### src/rtl/rv_wb.sv
// rtl/rv_wb.sv - RISC-V memory-access / write-back stage (Q103H -> Q104H)
module rv_wb #(
  parameter int LOAD_TIMEOUT = 255
) (
  input  logic        clk,
  input  logic        rst,
  input  logic        valid_Q103H,
  input  logic [31:0] alu_result_Q103H,
  input  logic [31:0] pc_plus4_Q103H,
  input  logic [4:0]  rd_Q103H,
  input  logic        reg_write_en_Q103H,
  input  logic [1:0]  wb_sel_Q103H,
  input  logic        mem_rd_Q103H,
  input  logic [2:0]  load_funct3_Q103H,
  output logic        ready_Q103H,
  output logic        dmem_req_valid,
  output logic [31:0] dmem_req_addr,
  input  logic        dmem_req_ready,
  input  logic        dmem_rsp_valid,
  input  logic [31:0] dmem_rsp_data,
  output logic [31:0] wb_data_Q104H,
  output logic [4:0]  rd_Q104H,
  output logic        reg_write_en_Q104H,
  output logic        load_err_Q104H
);

  localparam int CW = $clog2(LOAD_TIMEOUT + 1);
  localparam logic [CW-1:0] CNT_LAST = CW'(LOAD_TIMEOUT - 1);

  typedef enum logic {IDLE, WAIT_RSP} state_t;

  state_t        state_q, state_d;
  logic [CW-1:0] cnt_q, cnt_d;
  logic [4:0]    ld_rd_q, ld_rd_d;
  logic [2:0]    ld_f3_q, ld_f3_d;
  logic [1:0]    ld_off_q, ld_off_d;
  logic          ld_we_q, ld_we_d;
  logic [31:0]   wb_data_q, wb_data_d;
  logic [4:0]    rd_q, rd_d;
  logic          we_q, we_d;
  logic          err_q, err_d;

  logic          misaligned;
  logic [7:0]    ld_byte;
  logic [15:0]   ld_half;
  logic [31:0]   ld_data;
  logic [31:0]   alu_sel;

  assign dmem_req_addr = {alu_result_Q103H[31:2], 2'b00};

  always_comb begin
    misaligned = 1'b0;
    case (load_funct3_Q103H)
      3'b001, 3'b101: misaligned = alu_result_Q103H[0];
      3'b010:         misaligned = (alu_result_Q103H[1:0] != 2'b00);
      default:        misaligned = 1'b0;
    endcase
  end

  // Lane selection uses the offset captured at request time, not the live Q103H address.
  assign ld_byte = dmem_rsp_data[{ld_off_q, 3'b000} +: 8];
  assign ld_half = dmem_rsp_data[{ld_off_q[1], 4'b0000} +: 16];

  always_comb begin
    case (ld_f3_q)
      3'b000:  ld_data = {{24{ld_byte[7]}}, ld_byte};
      3'b001:  ld_data = {{16{ld_half[15]}}, ld_half};
      3'b100:  ld_data = {24'h0, ld_byte};
      3'b101:  ld_data = {16'h0, ld_half};
      default: ld_data = dmem_rsp_data;
    endcase
  end

  always_comb begin
    case (wb_sel_Q103H)
      2'd0:    alu_sel = alu_result_Q103H;
      2'd2:    alu_sel = pc_plus4_Q103H;
      default: alu_sel = 32'h0;
    endcase
  end

  always_comb begin
    state_d        = state_q;
    cnt_d          = cnt_q;
    ld_rd_d        = ld_rd_q;
    ld_f3_d        = ld_f3_q;
    ld_off_d       = ld_off_q;
    ld_we_d        = ld_we_q;
    wb_data_d      = wb_data_q;
    rd_d           = rd_q;
    we_d           = 1'b0;
    err_d          = 1'b0;
    ready_Q103H    = 1'b0;
    dmem_req_valid = 1'b0;
    case (state_q)
      IDLE: begin
        if (valid_Q103H && mem_rd_Q103H) begin
          if (misaligned) begin
            ready_Q103H = 1'b1;
            err_d       = 1'b1;
          end else begin
            dmem_req_valid = 1'b1;
            if (dmem_req_ready) begin
              ld_rd_d  = rd_Q103H;
              ld_f3_d  = load_funct3_Q103H;
              ld_off_d = alu_result_Q103H[1:0];
              ld_we_d  = reg_write_en_Q103H;
              cnt_d    = '0;
              state_d  = WAIT_RSP;
            end
          end
        end else if (valid_Q103H) begin
          ready_Q103H = 1'b1;
          wb_data_d   = alu_sel;
          rd_d        = rd_Q103H;
          we_d        = reg_write_en_Q103H && (rd_Q103H != 5'd0);
        end else begin
          ready_Q103H = 1'b1;
        end
      end
      WAIT_RSP: begin
        cnt_d = cnt_q + CW'(1);
        // A response on the timeout cycle takes priority over the error.
        if (dmem_rsp_valid) begin
          ready_Q103H = 1'b1;
          wb_data_d   = ld_data;
          rd_d        = ld_rd_q;
          we_d        = ld_we_q && (ld_rd_q != 5'd0);
          state_d     = IDLE;
        end else if (cnt_q == CNT_LAST) begin
          ready_Q103H = 1'b1;
          err_d       = 1'b1;
          state_d     = IDLE;
        end
      end
      default: state_d = IDLE;
    endcase
  end

  always_ff @(posedge clk or negedge rst) begin
    if (!rst) begin
      state_q   <= IDLE;
      cnt_q     <= '0;
      ld_rd_q   <= 5'd0;
      ld_f3_q   <= 3'd0;
      ld_off_q  <= 2'd0;
      ld_we_q   <= 1'b0;
      wb_data_q <= 32'h0;
      rd_q      <= 5'd0;
      we_q      <= 1'b0;
      err_q     <= 1'b0;
    end else begin
      state_q   <= state_d;
      cnt_q     <= cnt_d;
      ld_rd_q   <= ld_rd_d;
      ld_f3_q   <= ld_f3_d;
      ld_off_q  <= ld_off_d;
      ld_we_q   <= ld_we_d;
      wb_data_q <= wb_data_d;
      rd_q      <= rd_d;
      we_q      <= we_d;
      err_q     <= err_d;
    end
  end

  assign wb_data_Q104H      = wb_data_q;
  assign rd_Q104H           = rd_q;
  assign reg_write_en_Q104H = we_q;
  assign load_err_Q104H     = err_q;

endmodule

### config.mk
export PLATFORM = asap7
export DESIGN_NAME = rv_wb
export DESIGN_NICKNAME = d
export VERILOG_FILES = /design/src/rtl/rv_wb.sv
export SDC_FILE = /design/constraint.sdc
export NUM_CORES = 1
export LEC_CHECK = 0
export ABC_AREA = 1
export BUFFER_PORTS_ARGS = -buffer_cell BUFx2_ASAP7_75t_R
export CAP_MARGIN = 20
export CORE_UTILIZATION = 53
export CORNER = WC
export DETAILED_ROUTE_END_ITERATION = 10
export MAX_ROUTING_LAYER = M5
export PLACE_DENSITY = 0.88
export SLEW_MARGIN = 20
export SYNTH_ARGS = -nofsm -noshare
export SYNTH_HDL_FRONTEND = slang
export SYNTH_SLANG_ARGS = --single-unit
### constraint.sdc
# times in ps, capacitances in fF
create_clock -name clk -period 520 [get_ports clk]
set_input_delay 78 -clock clk [delete_from_list [all_inputs] [get_ports clk]]
set_output_delay 78 -clock clk [all_outputs]
set_load 0.5 [all_outputs]
### asap7_excerpts/config.mk
# Excerpt of asap7/config.mk
# A value set with ?= is a default, which the design's own settings replace.
export DONT_USE_CELLS          = *x1p*_ASAP7* *xp*_ASAP7*
export DONT_USE_CELLS          += SDF* ICG*
export MIN_ROUTING_LAYER       ?= M2
export MIN_CLK_ROUTING_LAYER   ?= M4
export MAX_ROUTING_LAYER       ?= M7
### asap7_excerpts/tech.lef
# Excerpt of asap7/lef/asap7_tech_1x_201209.lef
LAYER M2
  TYPE ROUTING ;
  DIRECTION HORIZONTAL ;
  WIDTH 0.018 ;
  PITCH 0.045 0.036 ;
END M2
LAYER M3
  TYPE ROUTING ;
  DIRECTION VERTICAL ;
  PITCH 0.036 ;
  WIDTH 0.018 ;
END M3
LAYER M4
  TYPE ROUTING ;
  DIRECTION HORIZONTAL ;
  PITCH 0.048 ;
  WIDTH 0.024 ;
END M4
LAYER M5
  TYPE ROUTING ;
  DIRECTION VERTICAL ;
  PITCH 0.048 ;
  WIDTH 0.024 ;
END M5
LAYER M6
  TYPE ROUTING ;
  DIRECTION HORIZONTAL ;
  PITCH 0.064 ;
  WIDTH 0.032 ;
END M6
LAYER M7
  TYPE ROUTING ;
  DIRECTION VERTICAL ;
  PITCH 0.064 ;
  WIDTH 0.032 ;
  TYPE ROUTING ;
  DIRECTION VERTICAL ;
END M7
# Excerpt of asap7/lef/asap7sc7p5t_28_R_1x_220121a.lef
SITE asap7sc7p5t
  CLASS CORE ;
  SIZE 0.054 BY 0.270 ;
END asap7sc7p5t
### asap7_excerpts/setRC.tcl
# Excerpt of asap7/setRC.tcl
# Resistance in kohm and capacitance in fF, per um of wire. Final timing uses extracted values instead.
set_layer_rc -layer M2 -resistance 4.62311E-02 -capacitance 1.84542E-01
set_layer_rc -layer M3 -resistance 3.63251E-02 -capacitance 1.53955E-01
set_layer_rc -layer M4 -resistance 2.03083E-02 -capacitance 1.89434E-01
set_layer_rc -layer M5 -resistance 1.93005E-02 -capacitance 1.71593E-01
set_layer_rc -layer M6 -resistance 1.18619E-02 -capacitance 1.76146E-01
set_layer_rc -layer M7 -resistance 1.25311E-02 -capacitance 1.47030E-01
set_wire_rc -signal -resistance 3.23151E-02 -capacitance 1.73323E-01
set_wire_rc -clock -resistance 5.13971E-02 -capacitance 1.44549E-01
### asap7_excerpts/cells.lib
/* Excerpt of the cell library that the flow read, with its values unchanged. It holds, for a
   selection of cell families, the type with the most total area after synthesis of the first run.
   Some cells of the worst setup path after synthesis of the first run are included. Some of that
   path's arcs have their delay table, in full. Units and nominal conditions, the same in each file,
   are given once. Other cells, attributes and tables are omitted. */
/* asap7/lib/NLDM/asap7sc7p5t_AO_RVT_SS_nldm_211120.lib.gz */
library (asap7sc7p5t_AO_RVT_SS_nldm_211120) {
  delay_model : table_lookup;
  capacitive_load_unit (1,ff);
  leakage_power_unit : "1pW";
  time_unit : "1ps";
  voltage_unit : "1V";
  input_threshold_pct_fall : 50;
  input_threshold_pct_rise : 50;
  nom_temperature : 100;
  nom_voltage : 0.63;
  output_threshold_pct_fall : 50;
  output_threshold_pct_rise : 50;
  slew_lower_threshold_pct_fall : 10;
  slew_lower_threshold_pct_rise : 10;
  slew_upper_threshold_pct_fall : 90;
  slew_upper_threshold_pct_rise : 90;
  operating_conditions (PVT_0P63V_100C) {
    process : 1;
    temperature : 100;
    voltage : 0.63;
  }
  cell (AO21x1_ASAP7_75t_R) {
    area : 0.08748;
    leakage_power () {
      value : 1595.57;
    }
    pin (Y) {
      direction : output;
      function : "(A1 * A2) + (B)";
      max_capacitance : 46.08;
    }
    pin (A1) {
      direction : input;
      capacitance : 0.514506;
      rise_capacitance : 0.514506;
      fall_capacitance : 0.50706;
    }
    pin (A2) {
      direction : input;
      capacitance : 0.528252;
      rise_capacitance : 0.528014;
      fall_capacitance : 0.528252;
    }
    pin (B) {
      direction : input;
      capacitance : 0.529141;
      rise_capacitance : 0.525341;
      fall_capacitance : 0.529141;
    }
  }
}
/* asap7/lib/NLDM/asap7sc7p5t_INVBUF_RVT_SS_nldm_220122.lib.gz */
library (asap7sc7p5t_INVBUF_RVT_SS_nldm_211120) {
  lu_table_template (delay_template_7x7_x1) {
    variable_1 : input_net_transition;
    variable_2 : total_output_net_capacitance;
  }
  cell (BUFx3_ASAP7_75t_R) {
    area : 0.08748;
    pin (Y) {
      direction : output;
      function : "A";
      max_capacitance : 92.16;
      timing () {
        related_pin : "A";
        timing_sense : positive_unate;
        timing_type : combinational;
        cell_fall (delay_template_7x7_x1) {
          index_1 ("5, 10, 20, 40, 80, 160, 320");
          index_2 ("1.44, 2.88, 5.76, 11.52, 23.04, 46.08, 92.16");
          values ( \
            "24.8193, 28.1881, 33.8516, 43.8214, 62.7618, 100.097, 174.548", \
            "26.432, 29.8185, 35.4588, 45.4512, 64.3912, 101.754, 176.216", \
            "30.0864, 33.4763, 39.1304, 49.1311, 68.0859, 105.434, 179.877", \
            "37.0392, 40.4033, 46.0787, 56.0753, 74.8951, 112.239, 186.67", \
            "47.6339, 51.3206, 57.2445, 67.4644, 86.3942, 123.388, 197.774", \
            "61.529, 65.5229, 72.0153, 82.5057, 101.724, 138.992, 212.794", \
            "79.2514, 83.8899, 91.0093, 102.165, 121.673, 158.937, 233.361" \
          );
        }
      }
    }
    pin (A) {
      direction : input;
      capacitance : 0.587707;
      rise_capacitance : 0.587656;
      fall_capacitance : 0.587707;
    }
  }
}
/* asap7/lib/NLDM/asap7sc7p5t_OA_RVT_SS_nldm_211120.lib.gz */
library (asap7sc7p5t_OA_RVT_SS_nldm_211120) {
  cell (OAI21x1_ASAP7_75t_R) {
    area : 0.11664;
    leakage_power () {
      value : 1909.21;
    }
    pin (Y) {
      direction : output;
      function : "(!A1 * !A2) + (!B)";
      max_capacitance : 46.08;
    }
    pin (A1) {
      direction : input;
      capacitance : 1.02824;
      rise_capacitance : 1.02824;
      fall_capacitance : 1.01848;
    }
    pin (A2) {
      direction : input;
      capacitance : 0.874367;
      rise_capacitance : 0.874367;
      fall_capacitance : 0.872499;
    }
    pin (B) {
      direction : input;
      capacitance : 1.16756;
      rise_capacitance : 1.16664;
      fall_capacitance : 1.16756;
    }
  }
}
/* asap7/lib/NLDM/asap7sc7p5t_SEQ_RVT_SS_nldm_220123.lib */
library (asap7sc7p5t_SEQ_RVT_SS_nldm_220123) {
  cell (DFFASRHQNx1_ASAP7_75t_R) {
    area : 0.37908;
    leakage_power () {
      value : 4004.39;
    }
    pin (QN) {
      direction : output;
      function : "IQN";
      max_capacitance : 46.08;
    }
    pin (CLK) {
      direction : input;
      capacitance : 0.433982;
      rise_capacitance : 0.433982;
      fall_capacitance : 0.433396;
    }
    pin (D) {
      direction : input;
      capacitance : 0.527811;
      rise_capacitance : 0.527811;
      fall_capacitance : 0.521693;
    }
    pin (RESETN) {
      direction : input;
      capacitance : 0.704025;
      rise_capacitance : 0.704025;
      fall_capacitance : 0.701066;
    }
    pin (SETN) {
      direction : input;
      capacitance : 1.02641;
      rise_capacitance : 1.02641;
      fall_capacitance : 1.0259;
    }
    ff (IQN,IQNN) {
      clear : "!SETN";
      clocked_on : "CLK";
      next_state : "!D";
      preset : "!RESETN";
    }
  }
}
/* asap7/lib/NLDM/asap7sc7p5t_SIMPLE_RVT_SS_nldm_211120.lib.gz */
library (asap7sc7p5t_SIMPLE_RVT_SS_nldm_211120) {
  lu_table_template (delay_template_7x7_x1) {
    variable_1 : input_net_transition;
    variable_2 : total_output_net_capacitance;
  }
  cell (NOR2x2_ASAP7_75t_R) {
    area : 0.1458;
    pin (Y) {
      direction : output;
      function : "(!A * !B)";
      max_capacitance : 92.16;
      timing () {
        related_pin : "B";
        timing_sense : negative_unate;
        timing_type : combinational;
        cell_rise (delay_template_7x7_x1) {
          index_1 ("5, 10, 20, 40, 80, 160, 320");
          index_2 ("1.44, 2.88, 5.76, 11.52, 23.04, 46.08, 92.16");
          values ( \
            "12.3459, 17.1051, 26.3921, 44.7847, 81.5403, 154.86, 301.297", \
            "13.7736, 18.5848, 27.926, 46.3576, 82.9721, 156.307, 302.844", \
            "16.6781, 21.4803, 30.8185, 49.2726, 85.8668, 159.17, 305.61", \
            "20.7427, 27.0768, 37.1449, 55.6709, 92.3044, 165.312, 311.849", \
            "25.6614, 34.1829, 47.7069, 68.4338, 105.231, 178.364, 324.004", \
            "31.064, 42.6619, 60.8391, 88.4123, 131.155, 204.422, 350.074", \
            "36.9558, 51.8464, 76.2493, 112.993, 170.197, 256.391, 402.976" \
          );
        }
      }
    }
    pin (A) {
      direction : input;
      capacitance : 1.81013;
      rise_capacitance : 1.75854;
      fall_capacitance : 1.81013;
    }
    pin (B) {
      direction : input;
      capacitance : 1.92722;
      rise_capacitance : 1.92722;
      fall_capacitance : 1.9247;
    }
  }
}
==> Yosys cells after proc, flatten, opt, wreduce, memory -nomap -nowiden <==
Cells that the tools add are included.
W data, S select, Z words.
{ "totals": {"register_bits": 59, "input_bits": 113, "out_inout_bits": 73, "word_cells": 77} }
{ "classes": {"addsub": 1, "n_eq_ne": 14, "shifts": 2, "n_mux": 36, "bitwise_logic": 2, "n_reduce_logical": 12} }
{ "op_table": {"columns": ["op", "count"], "rows": [
  ["$pmux W32 S2", 2],
  ["$pmux W32 S4", 1],
  ["$mux W32", 3],
  ["$shiftx A32 B6 Y16", 1],
  ["$shiftx A32 B6 Y8", 1],
  ["$mux W8", 3],
  ["$mux W1", 17],
  ["$pmux W8 S2", 1],
  ["$mux W5", 3],
  ["$ne A2 B2 Y1 const B", 6],
  ["$pmux W1 S2", 5],
  ["$pmux W5 S2", 1],
  ["$reduce_bool A5 Y1", 2],
  ["$eq A3 B3 Y1 const B", 3],
  ["$add A8 B1 Y8 const B", 1],
  ["$eq A8 B8 Y1 const B", 1],
  ["$eq A3 B1 Y1 const B", 2],
  ["$reduce_and A3 Y1", 2],
  ["$reduce_and A4 Y1", 1],
  ["$eq A3 B2 Y1 const B", 1],
  ["$logic_and A1 B1 Y1", 3],
  ["$logic_not A3 Y1", 1],
  ["$eq A2 B2 Y1 const B", 1],
  ["$logic_not A2 Y1", 1],
  ["other kinds (3)", 4]
]} }

==> Depth between registers and ports, before layout <==
Gate-level depths: netlist of the first run.
{ "depth": {"depth_word": 6, "ltp_mapped": 8, "depth_no_buf": 7} }

==> Worst setup path after synthesis of the first run <==
Ideal clock, no wire load.
{ "synth_timing": {"path_type": "reg-to-reg", "start": "reg ld_off_q[1]", "end": "reg wb_data_q[29] (netlist: wb_data_Q104H[29])", "setup_time_ps": 36.6, "arrival_time_ps": 337.7, "t_required_ps": 483.4, "path_slack_ps": 145.6, "path_stages_with_launch": 8, "n_path_buf": 2, "synth_period_minus_slack_ps": 374.4, "path_cell_list": "DFFASRHQNx1 > BUFx3 > NAND2x1 > OAI21x1 > NOR2x2 > BUFx6f > NOR3x1 > OAI21x1"} }
{ "synth_via": {"elab_chain_cells": 4, "word_cells_on_any_way": 5, "classes_between": "shift: 2; mux: 3"} }
{ "synth_rtl": {"columns": ["element", "line_no", "text"], "rows": [
  ["start, declared", "36", "logic [1:0] ld_off_q, ld_off_d;"],
  ["start signal, assigned", "157", "ld_off_q <= ld_off_d;"],
  ["$shiftx A32 B6 Y16 / $shiftx A32 B6 Y8 (equally long branches)", "62, 61", null],
  ["$pmux W32 S4 (*)", "65", "case (ld_f3_q)"],
  ["$mux W32 (*)", "124", "if (dmem_rsp_valid) begin"],
  ["$pmux W32 S2 (*)", "95", "case (state_q)"],
  ["end signal, assigned", "159", "wb_data_q <= wb_data_d;"],
  ["end, declared", "38", "logic [31:0] wb_data_q, wb_data_d;"]
]} }
Mark *: on every way between the ends. The rest lies on a longest branch, timed or not. The select of a mux whose other input is x is not followed.
A chain may end at the register's enable or synchronous reset.

==> Final worst setup path of the first run <==
{ "layout_timing": {"start": "reg state_q", "end": "out ready_Q103H"} }
{ "layout_via": {"elab_chain_cells": 2} }
{ "layout_rtl": {"columns": ["element", "line_no", "text"], "rows": [
  ["start, declared", "32", "state_t state_q, state_d;"],
  ["start signal, assigned", "153", "state_q <= state_d;"],
  ["$not A1 Y1 (no line)", null, null],
  ["$pmux W1 S2 (*)", "95", null],
  ["end, declared", "15", "output logic ready_Q103H,"]
]} }
Mark *: on every way between the ends. The rest lies on a longest branch, timed or not.

==> The excerpt's cells in the synthesized netlist of the first run <==
{ "synth_cell_usage": {"columns": ["cell_type", "count", "area_um2"], "rows": [
  ["DFFASRHQNx1", 59, 22.366],
  ["OAI21x1", 70, 8.165],
  ["AO21x1", 75, 6.561],
  ["BUFx3", 5, 0.437],
  ["NOR2x2", 2, 0.292],
  ["other types (23)", 375, 34.073],
  ["all cells", 586, 71.894]
]} }

==> Slew, load and delay along the worst setup path after synthesis of the first run <==
Ideal clock, no wire load.
{ "synth_path_start": {"path_type": "reg-to-reg", "launch_clock_arrival_ps": 0.0} }
{ "synth_path_arcs": {"columns": ["cell_type", "arc", "edge_in_out", "input_slew_ps", "load_fF", "cell_delay_ps", "t_out_ps"], "rows": [
  ["DFFASRHQNx1", "CLK->QN", "rise->fall", 0.0, 1.65, 89.9, 89.9],
  ["BUFx3", "A->Y", "fall->fall", 47.1, 6.37, 49.1, 139.1],
  ["NAND2x1", "A->Y", "fall->rise", 29.0, 1.17, 26.5, 165.6],
  ["OAI21x1", "B->Y", "rise->fall", 30.4, 2.80, 29.2, 194.8],
  ["NOR2x2", "B->Y", "fall->rise", 36.3, 9.26, 47.2, 242.0],
  ["BUFx6f", "A->Y", "rise->rise", 74.3, 11.63, 51.5, 293.5],
  ["NOR3x1", "B->Y", "rise->fall", 35.0, 0.87, 25.5, 319.1],
  ["OAI21x1", "A2->Y", "fall->rise", 25.0, 0.53, 18.7, 337.7]
]} }
{ "synth_capture": {"arrival_time_ps": 337.7, "t_required_ps": 483.4, "path_slack_ps": 145.6} }

==> run_results.csv, run 1 <==
group,metric,value,unit
status,run_status,"completed",
timing,finalSetupTns,0,ps
cts,cts_tree,"done",
power,pwr_density_cell,4740,nW/µm²
global_route,globalRoute.totalOverflow,0,
drt,m2_layer_wirelength_in_the_final_routing,546,µm
global_route,largest_net_degree_at_the_start_of_global_routing,69,
power,post-layout-total-power,419,µW
drt,routed-wl-m3,778,µm
placement,gp_routability_congestion,0.676,
drt,drt-total-wl,1660,µm
yosys,synth_sequential_area_ratio,31.1,%
timing,skew,5.30,ps
worst_setup_path,worst_ep_arrival_time,416,ps
drt,routed-via-count,5832,
floorplanning,coreArea,132,µm²
cts,numCtsBuffers,9,
floorplanning,dieArea,186,µm²
yosys,post_synth_num_cell_types,28,
drt,avgRoutedWirePerCell,1.91,µm
yosys,post-synth-top-area-cell,"DFFASRHQNx1",
hold_path,worst_hold_path_type,"primary input to asynchronous set/reset pin",
timing,slew-limit-headroom,34.9,%
worst_setup_path,critPathMaxFanout,16,
global_route,grt.total_usage,14.4,%
cells_and_area,syn_to_final_growth,22.8,%
timing,rsz_0062_raised_after_global_routing,"no",
cts,post_cts.resized_instances,0,
worst_setup_path,crit-reg2reg-capture,"wb_data_Q104H[29]",
placement,count_of_input_and_output_buffers,183,
yosys,synth_area_leaders,"DFFASRHQNx1 (31%), OAI21x1 (11%), AO21x1 (9.1%), NAND2x1 (6.3%), BUFx2 (6.3%)",
cells_and_area,layout.nets,896,
timing,drv_slew,0,
global_route,grt_pass1_wl,2620,µm
timing,hold_viol_final,0,
cts,ctsHtreeMaxLevel,3,
floorplanning,io_pins,186,
yosys,syn-cell-area,71.9,µm²
cts,clock_sinks,59,
worst_setup_path,worst-endpoint-required,442,ps
worst_setup_path,timing_worst_setup_path_type,"flip-flop to primary output",
cts,clk_root_buffer_cell,"BUFx4",
cts,max-clock-path-buffers,2,
worst_setup_path,worstSetupStartpointType,"flip-flop",
timing,finalSetupViolations,0,
yosys,async_sr_flop_fraction,100,%
cells_and_area,antenna_cells,0,
power,cellLeakagePower,0.879,µW
timing,final_min_period_over_clock_period,94.9,%
flow_run,cap_viol_max_count,0,
worst_setup_path,rr_worst_depth,6,
yosys,synth_top_cell_area_share,31.1,%
floorplanning,initial_core_util,54.6,%
drt,viasPerCell,6.69,
drt,drt_first_pass_iters,4,
yosys,synthCells,586,
yosys,ys_warn_count,1,
placement,sum_of_net_half_perimeters_after_detailed_placement,1310,µm
floorplanning,fp.dieW,13.6,µm
power,vdd_drop_max,1.77,mV
worst_setup_path,worstSetupStartpoint,"state_q",
drt,dr_wl_m4,212,µm
worst_setup_path,setup.worst_path.end,"ready_Q103H",
cts,clkLatencyLatePin,89,ps
worst_setup_path,timing.rr.start,"ld_f3_q[1]",
yosys,leading_post_synthesis_cells_by_instance_count,"AO21x1 (75), INVx1 (75), OAI21x1 (70)",
cells_and_area,ratio_of_cells_with_drive_above_1_in_the_final_layout,31.7,%
yosys,avgSynthCellArea,0.123,µm²
cts,cts.reportedPaths.clkPinSlew,29,ps
floorplanning,num_rows,42,
worst_setup_path,setup.reg_to_reg.worst_slack,89,ps
yosys,number_of_synthesized_register_bits,59,
yosys,postSynth.topFlopCell,"DFFASRHQNx1",
timing,fmax,2030,MHz
worst_setup_path,worst_setup_path_end_kind,"primary output",
cells_and_area,n_fill_cell,658,
global_route,vias_in_the_first_global_route,5631,
drt,initialDrtViolationCount,128,
drt,drc_viols,0,
drt,postRouteAntennaNets,0,
cts,cts_setup_buffers,0,
timing,period_minus_slack,494,ps
timing,worst-slew-pin-transition,208,ps
floorplanning,die_height,13.6,µm
placed cells by master, fill, tap and decap left out:
master / Yosys / layout
NOR2x1: 42 / 42
NAND3x1: 16 / 16
NAND2x1: 52 / 52
BUFx2: 62 / 191
OAI21x1: 70 / 70
BUFx12: 0 / 2
AND2x2: 25 / 25
AOI211x1: 1 / 1
NOR3x1: 18 / 18
AOI21x1: 25 / 25
BUFx8: 0 / 4
OR3x1: 3 / 3
OA21x2: 3 / 3
BUFx5: 0 / 3
INVx2: 2 / 2
OAI22x1: 9 / 9
OR2x2: 2 / 2
OR4x1: 1 / 1
AND3x1: 6 / 6
NOR2x2: 2 / 2
NAND2x2: 1 / 1
TIELOx1: 1 / 2
TIEHIx1: 1 / 59
AND5x1: 1 / 1
DFFASRHQNx1: 59 / 59
AOI22x1: 24 / 24
INVx1: 75 / 75
BUFx3: 5 / 4
BUFx10: 0 / 1
INVx4: 1 / 1
BUFx4: 0 / 9
AO21x1: 75 / 75
cell families after synthesis:
family | after synthesis | share of synthesized area (%)
other cells | 2 | 0.122
simple gates | 169 | 24.3
flops | 59 | 31.1
compound gates | 207 | 31.9
buf+inv | 149 | 12.6
how the worst min path moves through the flow:
stage	cells past startpoint	endpoint	startpoint	slack, ps
CTS	3	ld_rd_q[3]	rd_Q103H[3]	17
global placement	1	wb_data_Q104H[7]	wb_data_Q104H[7]	83
global route	2	wb_data_Q104H[2]	rst	8
detailed placement	1	wb_data_Q104H[13]	wb_data_Q104H[13]	84
floorplan	0	cnt_q[0]	rst	50
finish	2	wb_data_Q104H[2]	rst	10
layer usage:
layer | track usage, % | vias up | share of wire [%]
M7 | - | - | 0
M6 | - | 0 | 0
M5 | 5.39 | 0 | 7.6
M4 | 3.54 | 121 | 13
M3 | 22.0 | 429 | 47
M2 | 23.5 | 3050 | 33
M1 | - | 2232 | -
critical path: stages, from the launching register on:
cell	delay, ps
DFFASRHQNx1	115
INVx2	23
BUFx2	72
NAND2x1	29
AOI21x1	32
NOR2x1	24
BUFx2	31
final cells by class:
type	instances	area (µm²)	area share (%)
tie cells	61	2.67	3.02
repair buffers	198	14.9	16.9
well taps	84	2.45	2.77
flip-flops and latches	59	22.4	25.3
multi-input cells	376	40.4	45.8
inverters	78	3.48	3.95
clock buffers	16	1.97	2.23
state kept, by name, summed over array words and instances (netlist names):
name	flops
ld_off_q	2
ld_rd_q	5
rd_Q104H	5
wb_data_Q104H	32
load_err_Q104H	1
ld_we_q	1
reg_write_en_Q104H	1
state_q	1
ld_f3_q	3
cnt_q	8
power breakdown:
| group | total, µW | switching [µW] | leakage [µW] | internal (µW) |
|---|---|---|---|---|
| clock | 90.4 | 36.9 | 0.0342 | 53.5 |
| sequential | 138 | 18.3 | 0.129 | 119 |
| combinational | 190 | 110 | 0.715 | 79.8 |
stage by stage:
step,cell area (µm²),hold WS (ps),std cells,utilization [%],setup slack [ps]
2_1_floorplan,74.5,49.8,645,-,146
3_3_place_gp,85.8,82.5,853,65.2,107
3_5_place_dp,85.8,83.7,853,65.2,88.6
4_1_cts,87.8,16.5,869,66.7,22.5
5_1_grt,88.3,7.74,872,67.1,6.43
6_report,88.3,9.81,872,67.1,26.3
repair_timing:
action,4_1_cts,5_1_grt
hold buffers,0,1
endpoints found under the setup margin,0,0
hold endpoints to repair,0,16
Note: power is estimated with default switching activity, not from simulation.
==> inputs of run 2 (changes only) <==
--- a/config.mk
+++ b/config.mk
@@ -8,11 +8,11 @@
 export ABC_AREA = 1
 export BUFFER_PORTS_ARGS = -buffer_cell BUFx2_ASAP7_75t_R
 export CAP_MARGIN = 20
-export CORE_UTILIZATION = 53
+export CORE_UTILIZATION = 45
 export CORNER = WC
 export DETAILED_ROUTE_END_ITERATION = 10
 export MAX_ROUTING_LAYER = M5
-export PLACE_DENSITY = 0.88
+export PLACE_DENSITY = 0.78
 export SLEW_MARGIN = 20
 export SYNTH_ARGS = -nofsm -noshare
 export SYNTH_HDL_FRONTEND = slang
==> run 2 against run 1 <==
Net effect:
- first-iteration DRC count is 23% higher
- hold slack better by 1.2 ps
- global-route usage shrank 2.4 points
- sequential share of layout area is 0.080 points higher
- power fell by 2.1%
- clock power decreased by 7.3%
- non-clock buffer count shrank 2
- count of clock-buffer cells in the layout shrank 3
- final cell count is 0.69% higher
- register-to-register slack worse by 34 ps
- routed wire length shrank 2.5%
- largest power group unchanged
==> run_results.csv, run 2 (synthesis gave the netlist of run 1 again) <==
group,metric,value,unit
timing,hold_viol_final,0,
cells_and_area,n_fill_cell,861,
cells_and_area,antenna_cells,0,
worst_setup_path,crit-reg2reg-capture,"wb_data_Q104H[27]",
cts,cts_tree,"done",
drt,routed-via-count,5702,
worst_setup_path,worst_ep_arrival_time,416,ps
worst_setup_path,setup.reg_to_reg.worst_slack,55,ps
timing,period_minus_slack,494,ps
cts,cts.reportedPaths.clkPinSlew,33,ps
cells_and_area,ratio_of_cells_with_drive_above_1_in_the_final_layout,31.6,%
cts,clkLatencyLatePin,91,ps
drt,initialDrtViolationCount,158,
global_route,globalRoute.totalOverflow,0,
timing,finalSetupViolations,0,
global_route,grt_pass1_wl,2550,µm
cells_and_area,most-common-layout-cells,"BUFx2 (188), INVx1 (75), AO21x1 (75)",
global_route,largest_net_degree_at_the_start_of_global_routing,67,
drt,drt-total-wl,1620,µm
timing,skew,5.74,ps
power,pwr_density_cell,4660,nW/µm²
drt,routed-wl-m3,726,µm
floorplanning,initial_core_util,46.0,%
timing,worst-slew-pin-transition,223,ps
cts,cts_setup_buffers,0,
worst_setup_path,critPathBufInv,3,
drt,dr_wl_m4,182,µm
cts,clock_sinks,59,
floorplanning,coreArea,156,µm²
drt,viasPerCell,6.49,
worst_setup_path,worstPathCellList,"INVx2 -> BUFx2 -> NAND2x1 -> AOI21x1 -> NOR2x1 -> BUFx2",
placement,sum_of_net_half_perimeters_after_detailed_placement,1280,µm
cts,cts_hold_buffers,0,
worst_setup_path,critPathMaxFanout,16,
cts,max-clock-path-buffers,2,
worst_setup_path,rr_worst_depth,5,
drt,postRouteAntennaNets,0,
worst_setup_path,crit_family,"buffers and inverters",
power,vdd_drop_max,1.45,mV
worst_setup_path,worst_setup_path_end_kind,"primary output",
worst_setup_path,max_stage_delay,117,ps
cells_and_area,largest_reg_flops,32,
placement,count_of_input_and_output_buffers,183,
worst_setup_path,worstSetupStartpointType,"flip-flop",
drt,drc_viols,0,
cells_and_area,layout.nets,894,
timing,fmax,2020,MHz
floorplanning,dieArea,214,µm²
floorplanning,io_pins,186,
worst_setup_path,timing_worst_setup_path_type,"flip-flop to primary output",
drt,m2_layer_wirelength_in_the_final_routing,606,µm
timing,drv_slew,0,
floorplanning,die_height,14.6,µm
global_route,grt.total_usage,12.0,%
cts,ctsHtreeMaxLevel,3,
status,run_status,"completed",
timing,slew-limit-headroom,30.3,%
power,post-layout-total-power,410,µW
cts,post_cts.resized_instances,0,
cts,numCtsBuffers,9,
timing,final_min_period_over_clock_period,95.0,%
worst_setup_path,cpMostUsedCell,"BUFx2",
timing,finalSetupTns,0,ps
floorplanning,fp.dieW,14.6,µm
cells_and_area,mostFrequentLayoutCell,"BUFx2",
drt,avgRoutedWirePerCell,1.85,µm
drt,drt_first_pass_iters,3,
cells_and_area,syn_to_final_growth,22.4,%
worst_setup_path,timing.rr.start,"ld_off_q[1]",
cells_and_area,final-instance-count-excl-fill,878,
floorplanning,num_rows,46,
power,cellLeakagePower,0.870,µW
worst_setup_path,worst-endpoint-required,442,ps
placement,gp_routability_congestion,0.629,
timing,rsz_0062_raised_after_global_routing,"no",
cts,clk_root_buffer_cell,"BUFx4",
flow_run,cap_viol_max_count,0,
hold_path,worst_hold_path_type,"primary input to asynchronous set/reset pin",
global_route,vias_in_the_first_global_route,5328,
placement,placed_cells,862,
worst_setup_path,critical-path-slowest-cell,"DFFASRHQNx1",
-- run 2: per-stage QoR --
| step | setup WS, ps | instance area (µm²) | utilization [%] | hold slack, ps |
|---|---|---|---|---|
| floorplan | 146 | 74.5 | - | 49.8 |
| finish | 26.1 | 88.0 | 56.3 | 11.0 |
| global placement | 64.6 | 86.2 | 55.2 | 83.4 |
| detailed placement | 55.2 | 86.2 | 55.2 | 84.3 |
| CTS | 17.8 | 88.0 | 56.3 | 12.4 |
| global route | 2.99 | 88.0 | 56.3 | 10.7 |
-- run 2: final cells by class --
type                    count  area [µm²]  area share [%]
clock buffers              13        1.55            1.76
clock inverters             3       0.233           0.265
inverters                  78        3.48            3.96
multi-input cells         376        40.4            45.9
flip-flops and latches     59        22.4            25.4
well taps                  92        2.68            3.05
tie cells                  61        2.67            3.03
repair buffers            196        14.6            16.6
-- run 2: worst max path at each step --
stage	from	end	slack [ps]	cells past startpoint
final	state_q	ready_Q103H	26	6
after global routing	state_q	ready_Q103H	3	6
after CTS	state_q	ready_Q103H	18	6
after detailed placement	ld_off_q[1]	wb_data_Q104H[27]	55	5
after global placement	ld_off_q[1]	wb_data_Q104H[30]	65	5
after floorplan	ld_off_q[1]	wb_data_Q104H[29]	146	7
-- run 2: power breakdown --
group | internal [µW] | switching (µW)
combinational | 79.4 | 108
sequential | 119 | 18.6
clock | 44.0 | 39.7
-- run 2: routing by layer --
metal / vias to the layer above / share of wire (%) / global-route usage [%]
M7: - / 0 / -
M6: 0 / 0 / -
M5: 0 / 6.5 / 3.94
M4: 109 / 11 / 2.85
M3: 335 / 45 / 17.0
M2: 3030 / 37 / 21.7
M1: 2228 / - / -
